--- src/rtl/zip_data_source.sv ---
// Producer side of the zip_data/rd_req link: packs a single-lane word stream into
// even/odd pairs, buffers them in a show-ahead FIFO, and flags complete frames via run.
module zip_data_source #(
  parameter int          DATA_W   = 16,
  parameter int          OPER_W   = 4,
  parameter int          DEPTH    = 8,
  parameter int unsigned PAD_OPER = 0
) (
  input  logic                       clk,
  input  logic                       nReset,
  input  logic [DATA_W-1:0]          in_data,
  input  logic [OPER_W-1:0]          in_oper,
  input  logic                       in_valid,
  input  logic                       in_last,
  output logic                       in_ready,
  output logic [OPER_W+DATA_W-1:0]   zip_data_even,
  output logic [OPER_W+DATA_W-1:0]   zip_data_odd,
  input  logic                       rd_req,
  output logic                       run,
  output logic [$clog2(DEPTH):0]     level,
  output logic                       underflow_err
);
  // state     | meaning
  // EVEN_SLOT | next accepted word opens a new pair
  // ODD_SLOT  | even word sits in hold, next word completes the pair

  localparam int W  = OPER_W + DATA_W;
  localparam int AW = $clog2(DEPTH);
  localparam logic [AW:0] DEPTH_L = (AW+1)'(DEPTH);

  typedef enum logic {EVEN_SLOT, ODD_SLOT} slot_t;

  slot_t          state, state_nxt;
  logic [W-1:0]   in_word, hold, push_even, push_odd;
  logic           accept, push, push_last, pop, pop_last;
  logic [AW-1:0]  wr_ptr, rd_ptr;
  logic [AW:0]    frame_cnt;

  logic [W-1:0]   mem_even [DEPTH];
  logic [W-1:0]   mem_odd  [DEPTH];
  logic           mem_last [DEPTH];

  assign in_ready = nReset & (level < DEPTH_L);
  assign accept   = in_valid & in_ready;
  assign in_word  = {in_oper, in_data};
  assign pop      = rd_req & (level != '0);
  assign pop_last = pop & mem_last[rd_ptr];

  always_comb begin
    state_nxt = state;
    push      = 1'b0;
    push_last = 1'b0;
    push_even = in_word;
    push_odd  = {OPER_W'(PAD_OPER), DATA_W'(0)};
    if (accept) begin
      case (state)
        EVEN_SLOT: begin
          if (in_last) begin
            push      = 1'b1;
            push_last = 1'b1;
          end else begin
            state_nxt = ODD_SLOT;
          end
        end
        ODD_SLOT: begin
          push      = 1'b1;
          push_last = in_last;
          push_even = hold;
          push_odd  = in_word;
          state_nxt = EVEN_SLOT;
        end
        default: state_nxt = EVEN_SLOT;
      endcase
    end
  end

  always_ff @(posedge clk or negedge nReset) begin
    if (!nReset) begin
      state         <= EVEN_SLOT;
      hold          <= '0;
      wr_ptr        <= '0;
      rd_ptr        <= '0;
      level         <= '0;
      frame_cnt     <= '0;
      underflow_err <= 1'b0;
    end else begin
      state <= state_nxt;
      if (accept && state == EVEN_SLOT && !in_last) hold <= in_word;
      if (push) wr_ptr <= wr_ptr + AW'(1);
      if (pop)  rd_ptr <= rd_ptr + AW'(1);
      case ({push, pop})
        2'b10:   level <= level + (AW+1)'(1);
        2'b01:   level <= level - (AW+1)'(1);
        default: level <= level;
      endcase
      case ({push_last, pop_last})
        2'b10:   frame_cnt <= frame_cnt + (AW+1)'(1);
        2'b01:   frame_cnt <= frame_cnt - (AW+1)'(1);
        default: frame_cnt <= frame_cnt;
      endcase
      // a push into an empty FIFO cannot satisfy a same-cycle rd_req
      if (rd_req && level == '0) underflow_err <= 1'b1;
    end
  end

  always_ff @(posedge clk) begin
    if (push) begin
      mem_even[wr_ptr] <= push_even;
      mem_odd[wr_ptr]  <= push_odd;
      mem_last[wr_ptr] <= push_last;
    end
  end

  assign zip_data_even = (level != '0) ? mem_even[rd_ptr] : '0;
  assign zip_data_odd  = (level != '0) ? mem_odd[rd_ptr]  : '0;
  assign run           = (frame_cnt != '0);

endmodule

--- config.mk ---
export PLATFORM = ihp-sg13g2
export DESIGN_NAME = zip_data_source
export DESIGN_NICKNAME = d
export VERILOG_FILES = /design/src/rtl/zip_data_source.sv
export SDC_FILE = /design/constraint.sdc
export NUM_CORES = 1
export LEC_CHECK = 0
export ABC_AREA = 1
export BUFFER_PORTS_ARGS = -buffer_cell sg13g2_buf_1
export CAP_MARGIN = 40
export CORE_ASPECT_RATIO = 0.7
export CORE_MARGIN = 20
export CORE_UTILIZATION = 50
export CTS_CLUSTER_DIAMETER = 120
export DETAILED_ROUTE_END_ITERATION = 16
export GPL_TIMING_DRIVEN = 0
export PLACE_DENSITY = 0.77
export SLEW_MARGIN = 20
export SYNTH_ARGS = -nofsm -noshare
export SYNTH_HDL_FRONTEND = slang
export SYNTH_SLANG_ARGS = --single-unit
--- constraint.sdc ---
create_clock -name clk -period 1.9 [get_ports clk]
set_input_delay 0.095 -clock clk [delete_from_list [all_inputs] [get_ports clk]]
set_output_delay 0.095 -clock clk [all_outputs]
set_load 0.005 [all_outputs]
# Word-level counts from Yosys, hierarchy flattened
# Memory sizes are Yosys's and may differ from the RTL's.
# Cells that the tools add are included.
totals:
  reg_bits: 36
  latchBits: 0
  mem_bits_rw: 328
  mem_bits_ro: 0
  in_bits: 25
  output_inout_bits: 47
  word_cells: 52
  n_memories: 3
op_classes:
  addsub: 6
  n_mul: 0
  n_div: 0
  magnitude_cmp: 1
  eq_ne: 4
  n_shift: 0
  n_mux: 17
  bitwise: 5
  reduce_logical: 9
mem_list:
  columns: ["memory", "words", "width", "rd", "rd_ports_with_merged_regs", "write_ports", "line", "source"]
  rows:
  - ["mem_even", 8, 20, 1, 0, 1, "39", "logic [W-1:0] mem_even [DEPTH];"]
  - ["mem_odd", 8, 20, 1, 0, 1, "40", "logic [W-1:0] mem_odd [DEPTH];"]
  - ["mem_last", 8, 1, 1, 0, 1, "41", "logic mem_last [DEPTH];"]
ops:
  columns: ["cell", "count"]
  rows:
  - ["20-bit two-way mux", 6]
  - ["4-bit case mux with 2 select lines", 2]
  - ["4-bit by 1-bit adder with 4-bit output (second input constant)", 2]
  - ["4-bit nonzero test", 2]
  - ["4-bit by 1-bit subtractor with 4-bit output (second input constant)", 2]
  - ["3-bit by 1-bit adder with 3-bit output (second input constant)", 2]
  - ["1-bit two-way mux", 6]
  - ["1-bit case mux with 2 select lines", 3]
  - ["1-bit AND", 4]
  - ["2-bit by 1-bit == test with 1-bit output (second input constant)", 2]
  - ["2-bit == test (second input constant)", 2]
  - ["4-bit zero test", 1]
  - ["4-bit less-than comparator (second input constant)", 1]
  - ["2-bit nonzero test", 2]
  - ["1-bit logical AND", 3]
  - ["1-bit zero test", 1]
  - ["1-bit inverter", 1]

# Depth between registers and ports, before layout
# Gate-level depths: netlist of run 1.
depth:
  word_depth: 6
  mapped_depth: 13

# Worst setup path after synthesis of run 1
# Ideal clock, no wire load.
synth_path:
  path_kind: "register to register"
  start: "register level[3]"
  end: "memory mem_odd[7][10] (netlist name)"
  setup_ns: 0.122
  t_arrival_ns: 1.144
  t_required_ns: 1.778
  slack_ns: 0.634
  stages_incl_launch_ff: 12
  n_path_buf: 3
  period_less_slack_ns: 1.266
  path_cell_list: "dfrbpq_1 -> nor3_2 -> nand2_1 -> buf_4 -> nand2_2 -> inv_4 -> nor2_2 -> nand2_2 -> nor2_2 -> buf_8 -> buf_8 -> mux2_1"
synth_via:
  elab_chain_cells: 6
  elab_cells_between_ends: 7
synth_rtl:
  columns: ["element", "line", "source"]
  rows:
  - ["start: declaration", "20", "output logic [$clog2(DEPTH):0] level,"]
  - ["start signal: assignment", "92", "2'b10: level <= level + (AW+1)'(1);"]
  - ["start signal: assignment", "93", "2'b01: level <= level - (AW+1)'(1);"]
  - ["start signal: assignment", "94", "default: level <= level;"]
  - ["4-bit less-than comparator *", "43", "assign in_ready = nReset & (level < DEPTH_L);"]
  - ["1-bit AND *", "43", null]
  - ["1-bit AND *", "44", "assign accept = in_valid & in_ready;"]
  - ["1-bit two-way mux", "55", "if (accept) begin"]
  - ["1-bit two-way mux", "107", "if (push) begin"]
  - ["1-bit two-way mux (not written as such)", "109", "mem_odd[wr_ptr] <= push_odd;"]
  - ["end: declaration", "40", null]
# Mark *: on every way between the ends. The rest lies on a longest branch, timed or not.

# Worst setup path in the final report of run 1
layout_path:
  start: "input nReset"
  end: "memory mem_odd[1][7] (netlist name)"
layout_via:
  elab_chain_cells: 5
  elab_cells_between_ends: 6
layout_rtl:
  columns: ["element", "line", "source"]
  rows:
  - ["start: declaration", "10", "input logic nReset,"]
  - ["1-bit AND *", "43", null]
  - ["1-bit AND *", "44", null]
  - ["1-bit two-way mux", "55", null]
  - ["1-bit two-way mux", "107", null]
  - ["1-bit two-way mux (not written as such)", "109", null]
# Marks and branches as above.

==> flow_metrics.tcl, run 1 <==
set metrics [dict create \
    outcome "finished clean" \
    first_global_vias 14700 \
    fin_worst_skew_ps 7.10 \
    fanout_violations 0 \
    first_pass_grt_wire_length_mm 118 \
    metal4_wirelength_mm 5.51 \
    num-nets-final 2359 \
    synth-seq-cells 364 \
    cts-root-buf "sg13g2_buf_16" \
    gp_congestion 0.519 \
    hold_sp "in_data[3]" \
    period_needed_ps 1850 \
    worstSetupPathType "input port to flip-flop" \
    layout-area-overhead-vs-synth_pct 22.1 \
    cts_tree "done" \
    die_w_um 338 \
    critical_path.cell_chain "buf_2 -> buf_8 -> buf_4 -> inv_2 -> nor3_2 -> nand2_1 -> buf_4 -> nand2_2 -> inv_4 -> nor2_2 -> nand2_1 -> buf_2 -> buf_2 -> buf_2 -> buf_1 -> nor2_1 -> a21oi_1" \
    grt_max_degree 9 \
    ios 72 \
    hold_viol_final 0 \
    critPathTopFamily "buffers and inverters" \
    worst-slew-pin-transition_ps 435 \
    rsz0062_at_grt "yes" \
    routed-via-count 14600 \
    share_of_the_core_filled_with_cells 0.624 \
    worstSkewPairLatency_ps 280 \
    max-vdd-ir-drop_uv 19700 \
    r2r_cells 13 \
    dr.first_iter.drc_count 1053 \
    syn-cell-area_sq_um 31100 \
    syn_inst 1751 \
    critical_path.slowest_cell "sg13g2_buf_1" \
    initial_antenna_violation_count 0 \
    routed_length_on_metal2_mm 35.6 \
    tapCellCount 0 \
    max_freq_ghz 0.541 \
    htree_levels 3 \
    drt_wl_total_mm 82.1 \
    power_density_nw_per_um2 786 \
    syn_avg_cell_area_sq_um 17.7 \
    cpMostUsedCell "sg13g2_buf_2" \
    antenna-diode-count 0 \
    maxSlewHeadroom 0.827 \
    dp_hpwl_mm 63.8 \
    setup_ws_final_ps 50.7 \
    commonest_non_fill_non_tap_cell_in_the_layout "sg13g2_dfrbpq_1" \
    detail-route-antenna-nets 0 \
    drt-vias-per-instance 6.27 \
    worst_path_largest_cell_delay_ps 210 \
    coreArea_sq_um 60700 \
    yosysWarningCount 1 \
    post-route-drc-count 0 \
    cts_setup_buffers 0 \
    place_ws_ps -727 \
    r2r_end "mem_odd[1][7]" \
    period_share 0.973 \
    holdPathStages 3 \
    synth_cell_types 28 \
    rows 54 \
    finalSetupTns_ps 0 \
    drt_first_pass_iters 4 \
    worstPathRequired_ps 2050 \
    clockBufferDepth 3 \
    design_power_total_mw 29.8 \
    port_buffers 71 \
    metal3_wire_length_mm 40.1 \
    setup.reg_to_reg.worst_slack_ps 90 \
    globalRoute.totalOverflow 0 \
    worst-endpoint-arrival_ps 2000 \
    hold_class "input port to flip-flop" \
    synth_seq_area_share 0.574 \
    setup_viol 0 \
    worstSetupPathDepth 17 \
    final_layout_size_suffix_gt1_frac 0.0912 \
    static-leakage-power_nw 1680 \
    wl_per_cell_um 35.1 \
    finalMaxSlewViolations 0 \
    grt_use_total 0.126 \
    top_signal_layer_used "Metal5" \
    critPathLaunchType "input port" \
    initial_utilization 0.511 \
    layout.cells.most_common_list "363 x sg13g2_dfrbpq_1, 328 x sg13g2_tiehi, 208 x sg13g2_buf_1" \
    die-area_sq_um 84000 \
    cp_endpoint_kind "flip-flop" \
    cap_violations 0 \
    min_to "hold[3]" \
    cts-buffers-inserted 55 \
    timing.critical_path.buf_inv 10 \
    clock-sinks 364 \
    die_height_um 249 \
    path_max_fanout 8 \
    timing.rr.start "level[3]" \
    path_clk_slew_ps 30 \
]
==> worst max-delay path by stage <==
stage / slack, ps / from / end
finish: 50 / nReset / mem_odd[1][7]
CTS: 1 / rd_ptr[1] / zip_data_even[3]
floorplan: 630 / level[3] / mem_odd[7][10]
global route: -40 / rd_ptr[0] / zip_data_even[3]
global placement: -330 / nReset / mem_odd[7][13]
detailed placement: -730 / nReset / mem_odd[7][8]
==> state kept, by name, summed over array words and instances, names as in the netlist <==
name and cells:
rd_ptr 3, mem_last 8, hold 20, mem_odd 160
state 1, mem_even 160, frame_cnt 4, level 4
wr_ptr 3, underflow_err 1
==> power breakdown <==
part / switching, mW / total, mW / internal (mW)
clock: 2.32 / 6.68 / 4.37
sequential: 0.841 / 14.8 / 14.0
combinational: 5.15 / 8.28 / 3.14
total: 8.31 / 29.8 / 21.5
==> cell families after synthesis <==
family                    share of synthesized area
DFF                                           0.574
xor gates and xnor gates                    0.00561
muxes                                        0.0713
buffers and inverters                        0.0659
and+or+nand+nor                               0.145
AOI/OAI and AO/OA                             0.138
other                                      0.000234
==> worst register-to-register path, stage delays in order (launching register included) <==
cell and delay (ps):
sg13g2_dfrbpq_1 220, sg13g2_nor3_2 170, sg13g2_nand2_1 80, sg13g2_buf_4 120, sg13g2_nand2_2 100, sg13g2_inv_4 60
sg13g2_nor2_2 80, sg13g2_nand2_1 70, sg13g2_buf_2 110, sg13g2_buf_2 180, sg13g2_buf_2 140, sg13g2_buf_1 210
sg13g2_nor2_1 110, sg13g2_a21oi_1 50
==> layer usage <==
| metal | GRT usage | vias to the layer above |
|---|---|---|
| Metal5 | 0.00434 | - |
| Metal4 | 0.0104 | 34 |
| Metal3 | 0.224 | 695 |
| Metal2 | 0.269 | 6877 |
| Metal1 | - | 7039 |
==> cell usage after synthesis, drive strengths merged <==
cell type | count | share of area
a21o | 19 | 0.0078
a21oi | 196 | 0.057
a22oi | 49 | 0.017
and2 | 1 | 0.00029
and3 | 40 | 0.016
buf | 150 | 0.047
dfrbpq | 364 | 0.57
inv | 103 | 0.018
mux2 | 122 | 0.071
nand2 | 186 | 0.044
nand2b | 44 | 0.013
nand3 | 110 | 0.032
nand3b | 1 | 0.00041
nand4 | 2 | 0.00070
nor2 | 156 | 0.037
nor2b | 2 | 0.00058
nor3 | 1 | 0.00053
o21ai | 192 | 0.056
tiehi | 1 | 0.00023
xnor2 | 11 | 0.0051
xor2 | 1 | 0.00047
==> what timing repair did <==
| action | CTS | global route |
|---|---|---|
| pin swaps | 0 | 2 |
| endpoints found under the setup margin | 332 | 223 |
| hold endpoints to repair | 1 | 0 |
| gates resized for setup | 75 | 49 |
| hold buffers | 1 | 0 |
==> final cells by class <==
cell class	count	area [sq um]
tie cells	328	2380
multi-input cells	1133	11200
inverters	103	572
plain buffers	149	1520
clock buffers	57	2590
clock inverters	1	10.9
repair buffers	200	1850
flip-flops and latches	364	17800
fillers	2950	22800
==> through the flow <==
stage	hold WS (ps)	std cells	area [sq um]
floorplan	192	2078	33400
global placement	275	2149	33900
detailed placement	280	2278	34900
CTS	33.2	2335	37700
global route	40.4	2335	37900
finish	69.9	2335	37900
No activity file was read; power rests on OpenSTA's default activity.
==> run 2: changes to the inputs <==
Settings changed: CELL_PAD_IN_SITES_DETAIL_PLACEMENT set to 0, CELL_PAD_IN_SITES_GLOBAL_PLACEMENT set to 2, CORE_UTILIZATION 50 to 46, PLACE_DENSITY 0.77 to 0.95.
==> run 2 against run 1 <==
Against the previous run: clock power increased by 0.9%; maximum frequency is 1.9% higher; setup slack improved by 34 ps; register-to-register slack improved by 50 ps; sequential share of layout area decreased by 0.18 points.
==> flow_metrics.tcl, run 2 (synthesized netlist as in run 1, its figures left out) <==
set metrics [dict create \
    initial_utilization 0.473 \
    first_global_vias 14800 \
    die_w_um 351 \
    gp_congestion 0.490 \
    final_cell_count_no_fill 2339 \
    netSwitchingFraction 0.280 \
    power_frac_comb 0.280 \
    metal3_wire_length_mm 44.6 \
    r2r_end "mem_odd[1][8]" \
    worstSkewPairLatency_ps 290 \
    cp_endpoint_kind "output pin" \
    tapCellCount 0 \
    clock-sinks 364 \
    static-leakage-power_nw 1970 \
    setup_viol 0 \
    dp_hpwl_mm 67.8 \
    post-route-drc-count 0 \
    placed_cells 2278 \
    reg_top3 "mem_even: 160 flops, mem_odd: 160 flops, hold: 20 flops" \
    period_share 0.955 \
    worst-slew-pin-transition_ps 449 \
    outcome "finished clean" \
    rows 56 \
    period_needed_ps 1810 \
    hold_sp "in_oper[2]" \
    hold_slack_ps 73.5 \
    wl_per_cell_um 37.3 \
    ios 72 \
    finalMaxSlewViolations 0 \
    maxSlewHeadroom 0.821 \
    routed_length_on_metal2_mm 38.4 \
    setup.reg_to_reg.worst_slack_ps 140 \
    drt_wl_total_mm 87.3 \
    num-nets-final 2363 \
    rsz0062_at_grt "yes" \
    max_freq_ghz 0.551 \
    share_clk_of_total_power 0.225 \
    grt_use_total 0.125 \
    power_density_nw_per_um2 787 \
    die-area_sq_um 90200 \
    worst-endpoint-arrival_ps 1720 \
    r2r_cells 12 \
    clockBufferDepth 3 \
    p_int_mw 21.6 \
    cts_tree "done" \
    coreArea_sq_um 65600 \
    layout.cells.most_common_list "364 x sg13g2_dfrbpq_1, 328 x sg13g2_tiehi, 196 x sg13g2_a21oi_1" \
    htree_levels 3 \
    critPathLaunchType "flip-flop" \
    die_height_um 257 \
    seqPwrFrac 0.495 \
    path_max_fanout 8 \
    dpl-instance-area_sq_um 34900 \
    max-vdd-ir-drop_uv 10800 \
    commonest_non_fill_non_tap_cell_in_the_layout "sg13g2_dfrbpq_1" \
    cts-root-buf "sg13g2_buf_16" \
    hold_class "input port to flip-flop" \
    routed-via-count 14300 \
    detail-route-antenna-nets 0 \
    initial_antenna_violation_count 0 \
    cap_violations 0 \
    worstPathRequired_ps 1800 \
    stdcell_area_sq_um 38100 \
    path_clk_slew_ps 30 \
    antenna-diode-count 0 \
    final_layout_size_suffix_gt1_frac 0.100 \
    dr.first_iter.drc_count 782 \
    holdPathStages 3 \
    cts-buffers-inserted 55 \
    min_to "hold[18]" \
    timing.rr.start "level[3]" \
    drt_first_pass_iters 5 \
    switching_power_mw 8.38 \
    metal4_wirelength_mm 3.28 \
    fanout_violations 0 \
    hold_viol_final 0 \
    port_buffers 71 \
    first_pass_grt_wire_length_mm 123 \
    drt-vias-per-instance 6.12 \
    fin_worst_skew_ps 6.85 \
    globalRoute.totalOverflow 0 \
    layout-area-overhead-vs-synth_pct 22.6 \
    worstSetupPathType "flip-flop to output pin" \
    grt_max_degree 9 \
]
==> run 2: cell types whose count changed in the layout (fill, tap and decap cells not counted), moves of 2 or more <==
| cell | change |
|---|---|
| sg13g2_buf_1 | -20 |
| sg13g2_buf_2 | +13 |
| sg13g2_buf_4 | +9 |
| sg13g2_dlygate4sd3_1 | +2 |
==> run 2: critical path, stage by stage (launching register included) <==
cell and delay (ps):
sg13g2_dfrbpq_1 160, sg13g2_buf_1 70, sg13g2_inv_2 80, sg13g2_nand2_1 60, sg13g2_inv_1 60, sg13g2_buf_1 190, sg13g2_buf_1 190, sg13g2_buf_4 190
sg13g2_a21oi_1 90, sg13g2_nand3_1 100, sg13g2_and3_1 160, sg13g2_buf_1 90
==> run 2: how the worst max path moves through the flow <==
stage	start	to	slack, ps
6_report	rd_ptr[0]	zip_data_even[3]	90
5_1_grt	rd_ptr[0]	zip_data_odd[0]	-30
4_1_cts	rd_ptr[0]	zip_data_even[0]	1
3_5_place_dp	nReset	mem_even[1][7]	-850
3_3_place_gp	nReset	mem_even[2][1]	-640
2_1_floorplan	level[3]	mem_odd[7][10]	630
==> run 2: area by class of cell <==
cell class	instances	area, sq um
Buffer	150	1570
Clock buffer	57	2590
Clock inverter	1	10.9
Fill cell	3441	27600
Inverter	103	573
Multi-Input combinational cell	1133	11200
Sequential cell	364	17800
Tie cell	328	2380
Timing Repair Buffer	203	1940
==> run 2: metrics by stage <==
step	power (mW)	util	setup TNS [ps]	setup slack (ps)
floorplan	19.0	-	0	634
global placement	21.8	0.517	-200030	-645
detailed placement	22.6	0.531	-216420	-850
CTS	29.5	0.575	0	0.989
global route	31.1	0.580	-36.9	-27.9
finish	30.0	0.580	0	85.1
==> run 2: timing repair <==
action                     in CTS  in global routing
setup buffers                   0                  1
gates resized for setup        83                 72
pin swaps                       2                  6
hold buffers                    1                  2
hold endpoints to repair        1                  4
setup endpoints to repair     372                302
==> run 2: power by group through the flow <==
stage                     Sequential (mW)  Combinational [mW]  Clock [mW]
after floorplan                      14.6                4.38           0
after global placement               14.8                7.05           0
after detailed placement             14.9                7.72           0
after CTS                            14.8                8.00        6.72
after global routing                 15.0                9.19        6.98
final                                14.8                8.39        6.74
==> run 2: per-layer routing <==
metal   GRT usage  up-vias  share of wire
Metal1          -     7047              -
Metal2      0.258     6782           0.44
Metal3      0.235      433           0.51
Metal4    0.00512       45          0.038
Metal5    0.00337        -          0.011
